**src/rtl/rr_arbiter_lock.sv**
```systemverilog
// rr_arbiter_lock
//
// Round-robin arbiter for N requesters in front of a shared resource. It issues a
// registered one-hot grant and completes each granted beat with a valid/ready
// handshake. After every release the search starts at the requester just above the
// one that released, so grants rotate and can follow each other with no idle cycle.
// The granted requester can keep the grant across consecutive transfers by holding
// its lock bit. At most MAX_HOLD transfers are kept this way, so no requester can
// starve the others.
//
// Ports:
//   clk          clock
//   rst          asynchronous, active-high reset
//   req[N]       level-sensitive request per requester
//   lock[N]      keep the grant after this transfer (looked at only for the granted
//                requester, and only on a transfer)
//   ready        downstream accepts the current granted beat
//   grant[N]     registered one-hot grant, all-zero when idle
//   grant_id     binary index of the granted requester, valid while grant_valid=1
//   grant_valid  registered, equal to |grant

module rr_arbiter_lock #(
    parameter int unsigned N        = 4,
    parameter int unsigned MAX_HOLD = 16,
    parameter int unsigned IDW      = $clog2(N)
) (
    input  logic           clk,
    input  logic           rst,
    input  logic [N-1:0]   req,
    input  logic [N-1:0]   lock,
    input  logic           ready,
    output logic [N-1:0]   grant,
    output logic [IDW-1:0] grant_id,
    output logic           grant_valid
);

    // Wide enough to hold MAX_HOLD-1 without wrapping.
    localparam int unsigned HCW = $clog2(MAX_HOLD) + 1;

    // After reset the pointer sits on the top requester, so requester 0 wins first.
    localparam logic [IDW-1:0] LastPtrInit = IDW'(N - 1);

    typedef enum logic {StIdle, StGranted} state_e;

    state_e         state_q, state_d;
    logic [N-1:0]   grant_q, grant_d;
    logic [IDW-1:0] id_q, id_d;
    logic [IDW-1:0] last_ptr_q, last_ptr_d;
    logic [HCW-1:0] hold_cnt_q, hold_cnt_d;

    logic [IDW-1:0] arb_ptr;
    logic [IDW-1:0] win_id;
    logic           win_found;
    logic [N-1:0]   win_onehot;

    logic xfer;
    logic cur_req;
    logic cur_lock;
    logic hold_ok;
    logic keep;
    logic do_release;

    // ------------------------------------------------------------------
    // Arbitration
    // ------------------------------------------------------------------
    // In IDLE the search starts from the stored pointer. In GRANTED the only time
    // the result is used is a release, and then the pointer moves to the current
    // holder in the same cycle. Using id_q directly gives the back-to-back grant
    // without waiting for last_ptr to update.
    always_comb begin
        arb_ptr   = (state_q == StGranted) ? id_q : last_ptr_q;
        win_found = 1'b0;
        win_id    = '0;
        // First pass: requesters strictly above the pointer.
        for (int unsigned i = 0; i < N; i++) begin
            if (!win_found && req[i] && (i > 32'(arb_ptr))) begin
                win_found = 1'b1;
                win_id    = IDW'(i);
            end
        end
        // Wrap-around pass. It also includes the pointer itself, so a lone
        // persistent requester is granted again.
        for (int unsigned i = 0; i < N; i++) begin
            if (!win_found && req[i]) begin
                win_found = 1'b1;
                win_id    = IDW'(i);
            end
        end
        win_onehot = {{(N-1){1'b0}}, 1'b1} << win_id;
    end

    // ------------------------------------------------------------------
    // Transfer / hold decode
    // ------------------------------------------------------------------
    always_comb begin
        xfer     = (state_q == StGranted) && ready;
        cur_req  = req[id_q];
        cur_lock = lock[id_q];
        hold_ok  = 32'(hold_cnt_q) < (MAX_HOLD - 1);
        keep     = xfer && cur_lock && cur_req && hold_ok;
        // Release on any transfer that is not kept, or when the holder drops
        // its request while stalled.
        do_release = (state_q == StGranted) && !keep && (ready || !cur_req);
    end

    // ------------------------------------------------------------------
    // State register
    // ------------------------------------------------------------------
    always_ff @(posedge clk or posedge rst) begin
        if (rst) begin
            state_q    <= StIdle;
            grant_q    <= '0;
            id_q       <= '0;
            last_ptr_q <= LastPtrInit;
            hold_cnt_q <= '0;
        end else begin
            state_q    <= state_d;
            grant_q    <= grant_d;
            id_q       <= id_d;
            last_ptr_q <= last_ptr_d;
            hold_cnt_q <= hold_cnt_d;
        end
    end

    // ------------------------------------------------------------------
    // Next-state logic
    // ------------------------------------------------------------------
    always_comb begin
        state_d    = state_q;
        grant_d    = grant_q;
        id_d       = id_q;
        last_ptr_d = last_ptr_q;
        hold_cnt_d = hold_cnt_q;

        unique case (state_q)
            StIdle: begin
                if (win_found) begin
                    state_d    = StGranted;
                    grant_d    = win_onehot;
                    id_d       = win_id;
                    hold_cnt_d = '0;
                end
            end

            StGranted: begin
                if (keep) begin
                    // Grant and pointer stay put. Stalled cycles never get here.
                    hold_cnt_d = hold_cnt_q + HCW'(1);
                end else if (do_release) begin
                    last_ptr_d = id_q;
                    hold_cnt_d = '0;
                    if (win_found) begin
                        grant_d = win_onehot;
                        id_d    = win_id;
                    end else begin
                        state_d = StIdle;
                        grant_d = '0;
                        id_d    = '0;
                    end
                end
            end

            default: begin
                state_d = StIdle;
                grant_d = '0;
                id_d    = '0;
            end
        endcase
    end

    // ------------------------------------------------------------------
    // Outputs (all straight from registers)
    // ------------------------------------------------------------------
    always_comb begin
        grant       = grant_q;
        grant_id    = id_q;
        grant_valid = (state_q == StGranted);
    end

`ifndef SYNTHESIS
    // Inputs must be X-free once out of reset.
    inputs_known: assert property (@(posedge clk) disable iff (rst)
        !$isunknown({req, lock, ready}));

    grant_onehot0: assert property (@(posedge clk) disable iff (rst)
        $onehot0(grant_q));

    valid_matches_grant: assert property (@(posedge clk) disable iff (rst)
        ((state_q == StGranted) == (|grant_q)));
`endif

endmodule

```
**config.mk**
```make
export PLATFORM = asap7
export DESIGN_NAME = rr_arbiter_lock
export DESIGN_NICKNAME = d
export VERILOG_FILES = /design/src/rtl/rr_arbiter_lock.sv
export SDC_FILE = /design/constraint.sdc
export NUM_CORES = 1
export LEC_CHECK = 0
export BUFFER_PORTS_ARGS = -buffer_cell BUFx2_ASAP7_75t_R
export CORE_MARGIN = 1
export CORE_UTILIZATION = 50
export CORNER = TC
export CTS_CLUSTER_DIAMETER = 10
export CTS_CLUSTER_SIZE = 25
export DETAILED_ROUTE_END_ITERATION = 8
export GPL_TIMING_DRIVEN = 0
export PLACE_DENSITY = 0.8
export SYNTH_ARGS = -nofsm -noshare
export SYNTH_HDL_FRONTEND = slang
export SYNTH_SLANG_ARGS = --single-unit
```
**constraint.sdc**
```tcl
# times in ps, capacitances in fF
create_clock -name clk -period 275 [get_ports clk]
set_input_delay 55 -clock clk [delete_from_list [all_inputs] [get_ports clk]]
set_output_delay 55 -clock clk [all_outputs]
set_load 2 [all_outputs]
```
==> results_dict.tcl <==
set metrics [dict create \
    num_vias 1112 \
    placed_area_um2 15.9 \
    clock_skew_ps 3.34 \
    ioPinCount 18 \
    drcViolationCount 0 \
    drt-initial-drc-count 22 \
    regArea_um2 4.93 \
    clk_pin_slew_ps 25 \
    dp_hpwl_um 184 \
    setup_slack_ps -7.71 \
    post-route-util_pct 73.4 \
    fin_crit_ps 283 \
    avgViaCountPerCell 5.98 \
    synth_adder_area_share_pct 0 \
    synth_seq_cells 13 \
    place_ws_ps -26.9 \
    fmax_mhz 3540 \
    synthCells 99 \
    startpoint_type "flop" \
    grt_overflow 0 \
    clk_latency_ps 42 \
    drtAntennaViolNets 0 \
    grt_use_m2_pct 14.8 \
    worst-slew-pin-transition_ps 118 \
    rsz0062_at_grt "true" \
    outcome "finished with violations" \
    die_y_um 7.11 \
    routedWlPerCell_um 1.41 \
    syn_area_um2 13.1 \
    cts_buffers 3 \
    synthXorXnorAreaFrac_pct 1.23 \
    cts_tree "built" \
    endpoint_kind "flop" \
    synth_comb_area_leader "compound AO/OA/AOI/OAI gates" \
    fill_cells 134 \
    nNetsFinal 162 \
    finalWeightedCongestion 0.480 \
    drv_cap 0 \
    synth_compound_area_share_pct 30.1 \
    powerDensity_mw_per_mm2 22800 \
    slew-limit-headroom_pct 63.1 \
    io_buffers 17 \
    hold_class "in2async" \
    worstSetupStartpoint "grant_id[1]" \
    drt_wl_total_um 262 \
    grt_pass1_wl_um 452 \
    finalHoldViolCount 0 \
    initial_core_util_pct 53.0 \
    use_m3_pct 13.8 \
    grt_pass1_vias 1096 \
    root_buffer "BUFx2" \
    whs_ps 35.5 \
    multi_input_area_um2 7.10 \
    design_area_um2 18.1 \
    final_layout_size_suffix_gt1_share_pct 48.7 \
    setup_violations 4 \
    fp.dieW_um 7.11 \
    yosys.area_share.simple_pct 23.0 \
    rows 18 \
    cts.sinks 13 \
    crit_fanout 7 \
    required_ps 312 \
    syn_area_per_cell_um2 0.132 \
    period_share_pct 103 \
    crit_arrival_ps 320 \
    irDropWorstVdd_mv 9.02 \
    m4_usage_pct 1.92 \
    failed_checks "negative setup slack" \
    yosys_warnings 1 \
    dieArea_um2 50.6 \
    cts_buffer_depth 2 \
    grt_most_used_layer "M2" \
    ys_types 28 \
    antennaDiodeCount 0 \
    cts-htree-levels 1 \
    track_usage_pct 6.88 \
    drt-pass1-iter-count 4 \
    yosysSeqAreaShare_pct 37.7 \
    syn_to_final_growth_pct 38.5 \
    grt_max_degree 14 \
    slew_violations 0 \
    timing.setup.critical_path_class "reg2reg" \
    core_area_um2 24.7 \
    p_leak_uw 0.0137 \
    r2r-start "grant_id[1]" \
]
-- where the power goes --
part	internal, uW	leakage, uW	total (uW)	switching, uW
sequential	79.8	0.00217	95.0	15.1
clock	14.8	0.000273	33.1	18.4
combinational	159	0.0112	285	125
-- metrics by stage --
step           std cells  total power [uW]  TNS (ps)
2_1_floorplan        111               279     -12.1
3_5_place_dp         164               313     -89.9
3_3_place_gp         164               309     -74.2
5_1_grt              186               430     -46.0
4_1_cts              176               372     -27.6
6_report             186               413     -16.7
-- critical path, stage by stage, from the launching register on --
cell and delay (ps):
DFFASRHQNx1 77, INVx3 20, OA211x2 44, OR3x1 35
OA21x2 35, OA211x2 40, AO21x2 26
-- layer usage --
layer	up-vias	share of wire (%)	wire length [um]
M1	430	-	-
M2	613	37	96
M3	55	50	132
M4	14	8.0	21
M5	0	4.2	11
M6	0	0	0
M7	-	0	0
-- placed cells by master, fill, tap and decap left out, drive strengths merged, types with 2 or more instances in the layout --
master | netlist | routed
AND2 | 2 | 2
AND3 | 3 | 3
AO21 | 6 | 6
AOI21 | 4 | 4
BUF | 3 | 42
DFFASRHQN | 13 | 13
INV | 15 | 15
NAND2 | 9 | 9
NOR2 | 4 | 4
OA21 | 7 | 7
OA211 | 7 | 7
OA31 | 2 | 2
OAI21 | 4 | 4
OR2 | 7 | 7
OR3 | 4 | 4
OR4 | 3 | 3
TIEHI | 1 | 13
-- cells in the mapped netlist --
cell         instances  area, um2
NAND2x1              8      0.700
AND4x1               1      0.102
AO21x1               5      0.437
OA31x2               2      0.437
BUFx3                1     0.0875
DFFASRHQNx1         13       4.93
AO221x1              1      0.146
BUFx2                1     0.0729
OAI21x1              4      0.467
AOI21x1              4      0.467
AOI221x1             1      0.204
XNOR2x2              1      0.160
NOR2x1               4      0.350
OR3x1                4      0.350
INVx3                1     0.0729
BUFx6f               1      0.146
NAND2x2              1      0.146
TIEHIx1              1     0.0437
INVx1               13      0.569
AND2x2               2      0.175
AO21x2               1      0.102
OR2x2                7      0.612
AND3x1               3      0.262
OA21x2               7      0.714
OR4x1                3      0.306
OA211x2              7      0.816
OA33x2               1      0.146
INVx2                1     0.0583
-- state kept, by name, indices dropped and copies added, names as in the netlist --
signal and cells:
grant 4, grant_id 2, grant_valid 1, hold_cnt_q 4, last_ptr_q 2
-- cell families (layout without fill, tap and decap cells) --
family                    after synthesis  after routing
AOI/OAI and AO/OA                      33             33
and+or+nand+nor                        33             33
buffers and inverters                  18             57
DFF                                    13             13
other                                   1             13
xor gates and xnor gates                1              1
-- final timing paths --
kind                                       to  slack (ps)  depth (start not counted)
min in group clk                     grant[3]          56                          1
worst max register to register       grant[1]          -8                          6
worst min-delay path                 grant[0]          35                          2
worst max-delay path                 grant[1]          -8                          6
worst min register to register       grant[3]          56                          1
max in group asynchronous       last_ptr_q[1]         183                          2
-- cell type report --
cell class | instances | area share [%]
Buffer | 3 | 2.09
Clock buffer | 4 | 1.61
Inverter | 15 | 3.86
Multi-Input combinational cell | 67 | 39.2
Sequential cell | 13 | 27.2
Tap cell | 36 | 5.80
Tie cell | 13 | 3.14
Timing Repair Buffer | 35 | 17.1
-- what timing repair did --
action                                  CTS  global route
endpoints found under the setup margin    5             8
hold endpoints to repair                  0             0
cloned                                    0             1
hold buffers                              0             0
resized for setup                         2             1
setup buffers                             8             9
pin swaps                                13             8
Power figures use the tool's default switching activity.
